## src/rtl/fetch_unit.sv

```systemverilog
// Instruction-fetch stage: owns the PC, addresses Instruction_Mem and fills the
// IF/ID register, with stall, redirect/flush, sticky fault and fetch counting.
module fetch_unit #(
  parameter logic [31:0] RESET_PC  = 32'h0000_0000,
  parameter int unsigned MEM_WORDS = 128,
  parameter logic [31:0] NOP       = 32'h0000_0013
) (
  input  logic        clk,
  input  logic        rst,
  input  logic        Stall,
  input  logic        Redirect,
  input  logic [31:0] Target,
  input  logic [31:0] Inst,
  output logic [31:0] Dir,
  output logic [31:0] PC_ID,
  output logic [31:0] PCplus4_ID,
  output logic [31:0] Inst_ID,
  output logic        Valid_ID,
  output logic        Fault,
  output logic [31:0] FetchCount
);

  logic [31:0] pc;
  logic [31:0] pc_plus4;
  logic        in_range;

  assign Dir      = {2'b00, pc[31:2]};
  assign pc_plus4 = pc + 32'd4;
  assign in_range = (Dir < MEM_WORDS);

  always_ff @(posedge clk) begin
    if (rst) begin
      pc         <= RESET_PC;
      PC_ID      <= '0;
      PCplus4_ID <= 32'd4;
      Inst_ID    <= NOP;
      Valid_ID   <= 1'b0;
      Fault      <= 1'b0;
      FetchCount <= '0;
    end else if (Redirect) begin
      pc       <= Target & ~32'h3;
      Inst_ID  <= NOP;
      Valid_ID <= 1'b0;
      if (Target[1:0] != 2'b00) Fault <= 1'b1;
    end else if (!Stall) begin
      PC_ID      <= pc;
      PCplus4_ID <= pc_plus4;
      if (in_range) begin
        Inst_ID    <= Inst;
        Valid_ID   <= 1'b1;
        FetchCount <= FetchCount + 32'd1;
        pc         <= pc_plus4;
      end else begin
        // Out-of-range fetch parks on the faulting PC until redirect or reset.
        Inst_ID  <= NOP;
        Valid_ID <= 1'b0;
        Fault    <= 1'b1;
      end
    end
  end

endmodule

```

## config.mk

```make
export PLATFORM = asap7
export DESIGN_NAME = fetch_unit
export DESIGN_NICKNAME = d
export VERILOG_FILES = /design/src/rtl/fetch_unit.sv
export SDC_FILE = /design/constraint.sdc
export NUM_CORES = 1
export LEC_CHECK = 0
export BUFFER_PORTS_ARGS = -buffer_cell BUFx2_ASAP7_75t_R
export CORE_AREA = 2 2 19.3 16
export CORNER = TC
export DETAILED_ROUTE_END_ITERATION = 6
export DIE_AREA = 0 0 21.3 18
export PLACE_DENSITY = 0.8
export SETUP_SLACK_MARGIN = 40.0
export SYNTH_ARGS = -nofsm -noshare
export SYNTH_HDL_FRONTEND = slang
export SYNTH_SLANG_ARGS = --single-unit
```

## constraint.sdc

```tcl
# times in ps, capacitances in fF
create_clock -name clk -period 280 [get_ports clk]
set_clock_uncertainty 5 [all_clocks]
set_input_delay 28 -clock clk [delete_from_list [all_inputs] [get_ports clk]]
set_output_delay 28 -clock clk [all_outputs]
set_load 1 [all_outputs]
```

Word-level counts from Yosys, hierarchy flattened
Index checks and enable logic that the tools add are counted.
Storage, ports and cells
  register bits after elaboration: 162
  input bits: 68
  output and inout bits: 162
  logic and storage cells: 33
Operators by class
  add/subtract/negate cells: 2
  order comparisons: 1
  equal/unequal tests: 3
  mux-type cells: 9
  bitwise logic cells: 2
  reduce and logical (&&, ||, !) cells: 8
Operators with widths (number)
  32-bit two-way mux: 4
  32-bit by 1-bit adder with 32-bit output (second input constant): 1
  32-bit by 3-bit adder with 32-bit output (second input constant): 1
  30-bit by 8-bit < comparator with 1-bit output (second input constant): 1
  2-bit AND reduction: 3
  3-bit AND reduction: 2
  1-bit two-way mux: 5
  2-bit by 1-bit inequality test with 1-bit output (second input constant): 2
  2-bit nonzero test: 2
  2-bit inequality test (second input constant): 1
  1-bit NOT: 2
  2-bit OR reduction: 1

Longest topological paths before layout
Gate-level depths: netlist of the first run.
  depth after elaboration: 4
  gate-level depth with buffers: 8
  depth with buffers taken out: 5

Worst setup path after synthesis of the first run
Ideal clock, no wire load.
  path type: register to register
  start: register FetchCount[13]
  end: register FetchCount[28]
  library setup time: 21.1 ps
  arrival time: 295.1 ps
  required time: 253.9 ps
  setup slack: -41.1 ps
  cell stages (with the launch flop): 7
  buffers on the path: 1
  clock period less this slack: 321.1 ps
  cells stage by stage: DFFHQNx1 OR5x1 BUFx3 OR4x1 OR4x1 OR5x1 OAI21x1
On the way
  longest elaborated chain between the ends: 1
Ends and longest elaborated chain
  start, declared: RTL line 20  | output logic [31:0] FetchCount
  start signal, assigned: RTL line 51  | FetchCount <= FetchCount + 32'd1;
  32-bit by 1-bit adder with 32-bit output: RTL line 51
No other way between the ends.
A chain may end at the register's enable or synchronous reset.

Worst setup path after layout of the first run
  start: register FetchCount[13]
  end: register FetchCount[26]
Same word-level chain as after synthesis.

==> results of run 1 <==
==> how the worst max path moves through the flow <==
stage | startpoint | endpoint | slack [ps]
2_1_floorplan | FetchCount[13] | FetchCount[26] | -34
3_3_place_gp | FetchCount[13] | FetchCount[30] | -10
3_5_place_dp | pc[13] | PCplus4_ID[24] | -14
4_1_cts | FetchCount[13] | FetchCount[26] | -11
5_1_grt | FetchCount[13] | FetchCount[30] | -20
6_report | FetchCount[13] | FetchCount[26] | -15
==> layout make-up <==
class,instances,area share [%]
inverters,165,5.01
clock buffers,19,2.51
clock inverters,13,1.56
repair buffers,554,27.9
multi-input cells,560,34.2
well taps,102,1.76
flip-flops and latches,156,26.9
tie cells,6,0.155
==> registers in the layout (all words and copies together), names as in the netlist <==
register,flops
FetchCount,32
Inst_ID,32
PC_ID,30
PCplus4_ID,30
pc,30
Fault,1
Valid_ID,1
==> kinds of logic after synthesis <==
family	count (synthesis)
and+or+nand+nor	369
xor gates and xnor gates	11
other	1
buffers and inverters	239
DFF	156
AOI/OAI and AO/OA	178
==> power by group <==
group / internal, mW / switching [mW] / total [mW]
registers: 0.684 / 0.0131 / 0.697
logic: 0.146 / 0.123 / 0.269
clock network: 0.352 / 0.304 / 0.656
==> metrics by stage <==
step	instances	power (mW)
4_1_cts	1538	1.61
3_3_place_gp	1315	0.910
6_report	1575	1.62
5_1_grt	1575	1.65
2_1_floorplan	959	0.843
3_5_place_dp	1315	0.911
==> critical path: stages, from the launching register on <==
cell	delay (ps)
DFFHQNx1	54
OR5x1	65
OR4x1	53
OR3x1	42
OR5x1	53
OAI21x1	10
==> timing repair <==
action | CTS | global route
setup endpoints to repair | 127 | 149
resized for setup | 127 | 69
endpoints found under the hold margin | 74 | 2
cloned | 7 | 0
pin swaps | 83 | 35
hold buffers | 128 | 2
setup buffers | 56 | 35
==> Yosys cell counts <==
master	count	area share [%]
NOR3x1	12	1.7
AO221x1	1	0.13
AO31x2	6	1.2
OA211x2	45	4.6
AOI22x1	1	0.13
AND3x1	56	4.3
INVx1	165	6.3
OR3x1	48	3.7
NAND2x1	52	4.0
AND4x1	17	1.5
AOI221x1	2	0.36
NAND3x1	1	0.14
AND2x2	70	5.3
XNOR2x1	1	0.15
OAI21x1	18	1.8
OA21x2	42	3.7
XNOR2x2	9	1.3
AOI211x1	2	0.31
BUFx3	1	0.076
AO32x1	12	1.2
TIELOx1	1	0.038
BUFx2	70	4.4
AO21x1	45	3.4
OR5x1	18	1.8
XOR2x2	1	0.14
AOI21x1	2	0.20
OR2x2	21	1.6
OR4x2	1	0.10
NOR2x1	37	2.8
BUFx6f	3	0.38
OR4x1	31	2.8
DFFHQNx1	156	40
AO22x1	1	0.11
OAI22x1	1	0.13
AND5x1	5	0.51
==> routing by layer <==
| layer | GRT usage, % | vias to the layer above | routed length [um] |
|---|---|---|---|
| M3 | 21.1 | 936 | 1720 |
| M6 | 0 | 0 | 0 |
| M5 | 3.46 | 0 | 178 |
| M2 | 23.9 | 5667 | 1280 |
| M4 | 3.94 | 172 | 500 |
| M7 | 0 | - | 0 |
| M1 | - | 4187 | - |
==> flow_summary.json, run 1 <==
{
  "nets": 1528,
  "gp_routability_congestion": 0.581,
  "wire_per_inst_um": 2.33,
  "portBuffers": 223,
  "syn_inst": 954,
  "die-height_um": 18,
  "fp-row-count": 51,
  "syn_area_per_cell_um2": 0.120,
  "postRouteAntennaNets": 0,
  "nFillCells": 1057,
  "layout_common_cells": "327 x BUFx2, 169 x BUFx3, 156 x DFFHQNx1, 116 x INVx1, 66 x AND2x2",
  "r2r_end": "FetchCount[26]",
  "core_um2": 237,
  "synth_xor_area_share_pct": 1.55,
  "hold_depth": 4,
  "chipWidth_um": 21.3,
  "final_common_cell": "BUFx2",
  "min-delay-start": "Target[17]",
  "grt_pass1_wl_mm": 5.34,
  "ir_worst_vdd_uv": 4960,
  "design.die.area_um2": 383,
  "end_kind": "flip-flop",
  "worstHoldEndpoint": "pc[17]",
  "synth_compound_area_share_pct": 17.4,
  "synth_fa_ha_area_share_pct": 0,
  "htreeDepth": 4,
  "fin_crit_sh_pct": 105,
  "r2r-start": "FetchCount[13]",
  "insertion_delay_ps": 86,
  "clk_pin_slew_worst_paths_ps": 17,
  "finalHoldViolCount": 0,
  "drtIter0Drc": 226,
  "status": "finished with violations",
  "wirelength_mm": 3.67,
  "place_area_um2": 139,
  "viasPerCell": 6.96,
  "synth_warnings": 1,
  "finalMaxSlewViolations": 0,
  "multi_input_area_um2": 57.8,
  "tightest_slew_ps": 123,
  "period_minus_slack_ps": 295,
  "initial_utilization_pct": 48.4,
  "grt_usage_pct": 10.7,
  "drt_pass1_iterations": 4,
  "ys_seq_elements": 156,
  "cts_root_buffer": "BUFx4",
  "ys_types": 35,
  "synth_comb_area_leader": "simple AND/OR/NAND/NOR gates",
  "clock_sinks": 156,
  "cp_data_arrival_time_ps": 361,
  "critPathMaxFanout": 5,
  "ys_seq_area_share_pct": 39.7,
  "max_slew_margin_pct": 61.7,
  "grt_max_degree": 43,
  "crit_type": "reg2reg",
  "final_layout_size_suffix_gt1_share_pct": 57.7,
  "design_area_um2": 169,
  "p_leak_nw": 186,
  "hold-worst-slack_ps": 5.54,
  "postLayoutCoreUtil_pct": 71.3,
  "clock.fmax_mhz": 3390,
  "setup_violations": 55,
  "critPathRequiredTime_ps": 346,
  "vias": 10962,
  "syn_area_um2": 115,
  "grt_remaining_overflow": 0,
  "regArea_um2": 45.5,
  "grt_pass1_vias": 9938,
  "drc": 0,
  "n_antenna_cell": 0,
  "min_path_type": "in2reg",
  "cts.path.max_buffers": 2,
  "rsz0062_at_grt": "yes",
  "cap_violations": 0,
  "ios": 230,
  "dp_hpwl_mm": 2.42,
  "power_density_nw_per_um2": 9590,
  "cts_made_buffers": 17,
  "reg2reg_depth": 5,
  "violations": "setup timing",
  "cts_tree": "built",
  "ff2ff_setup_slack_ps": -15,
  "setup_ws_ps": -14.6,
  "syn_to_final_growth_pct": 47.4,
  "synth_simple_gate_area_share_pct": 30.2,
  "start_kind": "flip-flop",
  "place_ws_ps": -13.8,
  "finalSetupTns_ps": -303
}
(Power assumes the default switching activity.)
==> run 2, diff against run 1 <==
--- a/config.mk
+++ b/config.mk
@@ -10,6 +10,7 @@
 export CORNER = TC
 export DETAILED_ROUTE_END_ITERATION = 6
 export DIE_AREA = 0 0 21.3 18
+export MAX_ROUTING_LAYER = M5
 export PLACE_DENSITY = 0.8
 export SETUP_SLACK_MARGIN = 40.0
 export SYNTH_ARGS = -nofsm -noshare
==> run 2 against run 1 <==
  * Maximum frequency down 0.13%
  * The flow still finishes with violations (setup timing)
  * Worst hold slack worse by 0.37 ps
  * First-iteration DRC count up 22%
  * Critical endpoint is now FetchCount[30]
  * Wire length down 1.1%
  * Combinational power about the same
  * Die area unchanged
==> flow_summary.json, run 2 (synthesis gave the netlist of run 1 again) <==
{
  "status": "finished with violations",
  "violations": "setup timing",
  "cts_made_buffers": 17,
  "postLayoutCoreUtil_pct": 71.2,
  "cts_tree": "built",
  "top_regs": "FetchCount (32), Inst_ID (32)",
  "insertion_delay_ps": 86,
  "final_common_cell": "BUFx2",
  "rsz0062_at_grt": "yes",
  "cts_root_buffer": "BUFx4",
  "critPathTopFamily": "simple AND/OR/NAND/NOR gates",
  "fp-row-count": 51,
  "cp_slowest_cell": "DFFHQNx1",
  "period_minus_slack_ps": 295,
  "critPathMaxFanout": 5,
  "cp_data_arrival_time_ps": 361,
  "postRouteAntennaNets": 0,
  "grt_usage_pct": 13.9,
  "ios": 230,
  "final_layout_size_suffix_gt1_share_pct": 57.9,
  "htreeDepth": 4,
  "grt_max_degree": 47,
  "wire_per_inst_um": 2.31,
  "end_kind": "flip-flop",
  "die-height_um": 18,
  "cap_violations": 0,
  "chipWidth_um": 21.3,
  "drc": 0,
  "setup_violations": 61,
  "critPathRequiredTime_ps": 346,
  "instances_no_fill": 1571,
  "portBuffers": 223,
  "max_slew_margin_pct": 61.8,
  "clock.fmax_mhz": 3390,
  "crit_type": "reg2reg",
  "drt_pass1_iterations": 4,
  "p_leak_nw": 186,
  "clock_sinks": 156,
  "drtIter0Drc": 275,
  "critPathBufInv": 1,
  "tightest_slew_ps": 122,
  "viasPerCell": 6.90,
  "n_antenna_cell": 0,
  "design_area_um2": 169,
  "grt_pass1_vias": 9776,
  "setup_ws_ps": -15.0,
  "syn_to_final_growth_pct": 47.1,
  "core_um2": 237,
  "design.die.area_um2": 383,
  "grt_pass1_wl_mm": 5.24,
  "power_density_nw_per_um2": 10400,
  "grt_remaining_overflow": 0,
  "place_area_um2": 139,
  "finalMaxSlewViolations": 0,
  "cpPeakStageDelay_ps": 64,
  "start_kind": "flip-flop",
  "dp_hpwl_mm": 2.42,
  "finalHoldViolCount": 0,
  "min_path_type": "in2reg",
  "vias": 10846,
  "layout_common_cells": "327 x BUFx2, 175 x BUFx3, 156 x DFFHQNx1, 115 x INVx1, 66 x AND2x2",
  "hold-worst-slack_ps": 5.17,
  "initial_utilization_pct": 48.4,
  "ir_worst_vdd_uv": 5700,
  "dp.cells": 1312,
  "cts.path.max_buffers": 2,
  "p_total_mw": 1.75,
  "nets": 1524,
  "gp_routability_congestion": 0.637,
  "path_cells": "AND4x2 > NAND2x2 > OR4x1 > BUFx3 > OR5x1 > OAI21x1",
  "fin_crit_sh_pct": 105,
  "clk_pin_slew_worst_paths_ps": 18,
  "wirelength_mm": 3.63
}
## run 2: cell types whose count changed in the layout (fill, tap and decap cells not counted), sizes merged
cell,delta
INV,-2
CKINVDC,-4
BUF,+2
## run 2: per-layer routing
metal  part of all wire (%)  routed length (um)  track usage [%]
M2                       36                1300             24.0
M3                       46                1680             20.7
M4                       13                 468             3.80
M5                      5.2                 188             3.39
M6                        0                   0                -
M7                        0                   0                -
## run 2: through the flow
step	worst slack (ps)	TNS, ps
global route	-20.2	-778
detailed placement	-13.0	-191
global placement	-10.3	-97.9
floorplan	-33.7	-288
CTS	-8.64	-183
finish	-15.0	-467
## run 2: final timing paths
check	start	end	slack, ps	cells past startpoint
max	pc[28]	FetchCount[30]	-15	6
min	Target[18]	pc[18]	5	4
max reg2reg	pc[28]	FetchCount[30]	-15	6
min reg2reg	PC_ID[18]	PC_ID[18]	54	1
## run 2: area by class of cell
| type | instances | area, um^2 |
|---|---|---|
| tie | 6 | 0.262 |
| inverter | 165 | 8.30 |
| clock buffer | 25 | 6.17 |
| clock inverter | 7 | 1.20 |
| fill | 1030 | 68.4 |
| sequential | 156 | 45.5 |
| tap | 102 | 2.97 |
| timing repair buffer | 550 | 46.4 |
| multi-input combinational | 560 | 58.0 |
## run 2: what timing repair did
| item | CTS | global route |
|---|---|---|
| setup buffers | 55 | 37 |
| cloned | 7 | 0 |
| hold buffers | 128 | 0 |
| endpoints found under the setup margin | 127 | 150 |
| pin swaps | 65 | 46 |
| gates resized for setup | 89 | 79 |
| hold endpoints to repair | 75 | 0 |
## run 2: where the power goes
| group | internal [mW] | switching, mW |
|---|---|---|
| logic | 0.148 | 0.122 |
| registers | 0.684 | 0.0138 |
| clock network | 0.488 | 0.295 |
| total | 1.32 | 0.431 |
## run 2: worst min-delay path: cells and delay by family
family | cells | cell delay, ps
buffers and inverters | 3 | 50
AO/OA/AOI/OAI | 1 | 30
==> run 3, diff against run 2 <==
--- a/config.mk
+++ b/config.mk
@@ -5,11 +5,12 @@
 export SDC_FILE = /design/constraint.sdc
 export NUM_CORES = 1
 export LEC_CHECK = 0
+export ABC_AREA = 1
 export BUFFER_PORTS_ARGS = -buffer_cell BUFx2_ASAP7_75t_R
-export CORE_AREA = 2 2 19.3 16
+export CORE_AREA = 2 2 20.3 16.9
 export CORNER = TC
 export DETAILED_ROUTE_END_ITERATION = 6
-export DIE_AREA = 0 0 21.3 18
+export DIE_AREA = 0 0 22.3 18.9
 export MAX_ROUTING_LAYER = M5
 export PLACE_DENSITY = 0.8
 export SETUP_SLACK_MARGIN = 40.0
==> run 3 against run 2 <==
  * The flow still finishes with violations (setup timing)
  * Critical path depth increased by 2
  * Worst setup slack improved by 14 ps
  * Sequential power about the same
  * Global-route usage decreased by 0.22 points
  * Critical path type unchanged
  * Largest cell class unchanged
  * Highest routed layer unchanged
==> flow_summary.json, run 3 <==
{
  "status": "finished with violations",
  "violations": "setup timing",
  "start_kind": "flip-flop",
  "dp_hpwl_mm": 2.53,
  "core_um2": 265,
  "fp-row-count": 54,
  "drt_pass1_iterations": 4,
  "cts_tree": "built",
  "finalMaxSlewViolations": 0,
  "ys_top_cells_by_count": "216 x NAND2x1, 169 x INVx1, 156 x DFFHQNx1, 122 x AOI21x1, 88 x OA21x2",
  "drc": 0,
  "yosys_most_used_dff": "DFFHQNx1",
  "vias": 11643,
  "async_flop_share_pct": 0,
  "ys_seq_elements": 156,
  "cts.path.max_buffers": 2,
  "syn_inst": 1094,
  "grt_max_degree": 78,
  "syn_area_per_cell_um2": 0.121,
  "wire_per_inst_um": 2.23,
  "syn_area_um2": 132,
  "ios": 230,
  "grt_remaining_overflow": 0,
  "layout_common_cells": "376 x BUFx2, 158 x NAND2x1, 158 x BUFx3, 156 x DFFHQNx1, 122 x AOI21x1",
  "period_minus_slack_ps": 281,
  "synth_most_common_cell": "NAND2x1",
  "min_path_type": "in2reg",
  "design.die.area_um2": 421,
  "ys_seq_area_share_pct": 34.5,
  "cts_root_buffer": "BUFx4",
  "htreeDepth": 4,
  "hold-worst-slack_ps": 4.19,
  "max_slew_margin_pct": 30.7,
  "cap_violations": 0,
  "wl_m3_mm": 2.02,
  "cp_data_arrival_time_ps": 341,
  "clock_sinks": 156,
  "synth_area_leaders": "DFFHQNx1 34%, NAND2x1 14%, AOI21x1 11%",
  "die-height_um": 18.9,
  "initial_utilization_pct": 49.7,
  "setup_ws_ps": -0.917,
  "synth_top_area_share_pct": 34.5,
  "grt_pass1_vias": 10505,
  "crit_type": "reg2reg",
  "portBuffers": 223,
  "m4WireLength_um": 399,
  "critPathMaxFanout": 8,
  "dp.cells": 1429,
  "chipWidth_um": 22.3,
  "nets": 1725,
  "instances_no_fill": 1778,
  "critPathRequiredTime_ps": 340,
  "cts_made_buffers": 17,
  "setup_violations": 4,
  "synth.largest_area_cell": "DFFHQNx1",
  "clk_pin_slew_worst_paths_ps": 19,
  "drtIter0Drc": 154,
  "power_density_nw_per_um2": 8680,
  "n_antenna_cell": 0,
  "wirelength_mm": 3.96,
  "clock.fmax_mhz": 3560,
  "grt_pass1_wl_mm": 5.69,
  "p_leak_nw": 206,
  "final_layout_size_suffix_gt1_share_pct": 57.1,
  "end_kind": "flip-flop",
  "synth_warnings": 1,
  "gp_routability_congestion": 0.636,
  "postRouteAntennaNets": 0,
  "ir_worst_vdd_uv": 4610,
  "top_regs": "FetchCount (32), Inst_ID (32)",
  "syn_to_final_growth_pct": 46.6,
  "finalHoldViolCount": 0,
  "fin_crit_sh_pct": 100,
  "insertion_delay_ps": 87,
  "ys_types": 30,
  "viasPerCell": 6.55,
  "wl_m2_mm": 1.39,
  "rsz0062_at_grt": "yes",
  "final_common_cell": "BUFx2",
  "grt_usage_pct": 13.6,
  "tightest_slew_ps": 222
}
==> run 3: changes by cell type in the layout (fill, tap and decap cells not counted), sizes merged, moves of 47 or more <==
| cell | change |
|---|---|
| NOR2 | +47 |
| NAND2 | +187 |
| AOI21 | +120 |
| OR3 | -48 |
| AND2 | -47 |
==> run 3: worst max-delay path, cell delays in order, from the launching register on <==
cell and delay, ps:
DFFHQNx1 59, NAND2x1 24, NOR3x1 21, NAND2x1 29, NOR3x2 22, NAND2x2 32, BUFx6f 35, NAND2x1 14
AOI21x1 12
==> run 3: final timing paths <==
path	from	end	slack, ps	cells past startpoint
hold reg to reg	Inst_ID[4]	Inst_ID[4]	59	3
setup / recovery	pc[12]	FetchCount[10]	-0.9	8
hold / removal	rst	Inst_ID[4]	4	5
setup reg to reg	pc[12]	FetchCount[10]	-0.9	8
==> run 3: per-layer routing <==
| layer | up-vias | part of all wire (%) | track usage [%] |
|---|---|---|---|
| M7 | - | 0 | - |
| M6 | 0 | 0 | - |
| M5 | 0 | 3.8 | 2.95 |
| M4 | 156 | 10 | 3.64 |
| M3 | 745 | 51 | 21.7 |
| M2 | 6254 | 35 | 22.6 |
| M1 | 4488 | - | - |
==> run 3: logic make-up (layout without fill, tap and decap cells) <==
kind of cell	count (synthesis)	count (layout)	synth area share (%)
other	1	6	0.0332
AND/OR/NAND/NOR	408	408	29.9
buffers and inverters	237	808	9.91
XOR/XNOR	37	37	4.50
AO/OA/AOI/OAI	255	255	21.2
flip-flops	156	156	34.5
==> run 3: per-stage QoR <==
step / setup WS (ps) / power (mW) / instance area [um^2] / utilization (%) / setup TNS [ps]
floorplan: 12.2 / 0.868 / 134 / - / 0
global placement: 8.74 / 0.937 / 154 / 58.0 / 0
detailed placement: 6.01 / 0.938 / 154 / 58.0 / 0
CTS: 11.0 / 1.65 / 183 / 68.8 / 0
global route: -7.33 / 1.71 / 193 / 72.8 / -175
finish: -0.917 / 1.68 / 193 / 72.8 / -1.97
==> run 3: cell type report <==
type	instances	area, um^2
well taps	108	3.15
clock inverters	6	0.481
clock buffers	26	5.29
tie cells	6	0.262
flip-flops and latches	156	45.5
repair buffers	595	50.6
multi-input cells	700	78.6
fillers	1088	72.0
inverters	181	9.43
==> run 3: timing repair <==
action	4_1_cts	5_1_grt
hold endpoints to repair	68	0
pin swaps	32	54
cloned	1	2
setup buffers	61	68
endpoints found under the setup margin	147	167
gates resized for setup	122	124
hold buffers	185	0
==> run 3: where the power goes <==
group | internal [mW] | total, mW | switching [mW]
logic | 0.156 | 0.308 | 0.152
clock network | 0.398 | 0.670 | 0.272
registers | 0.687 | 0.700 | 0.0121
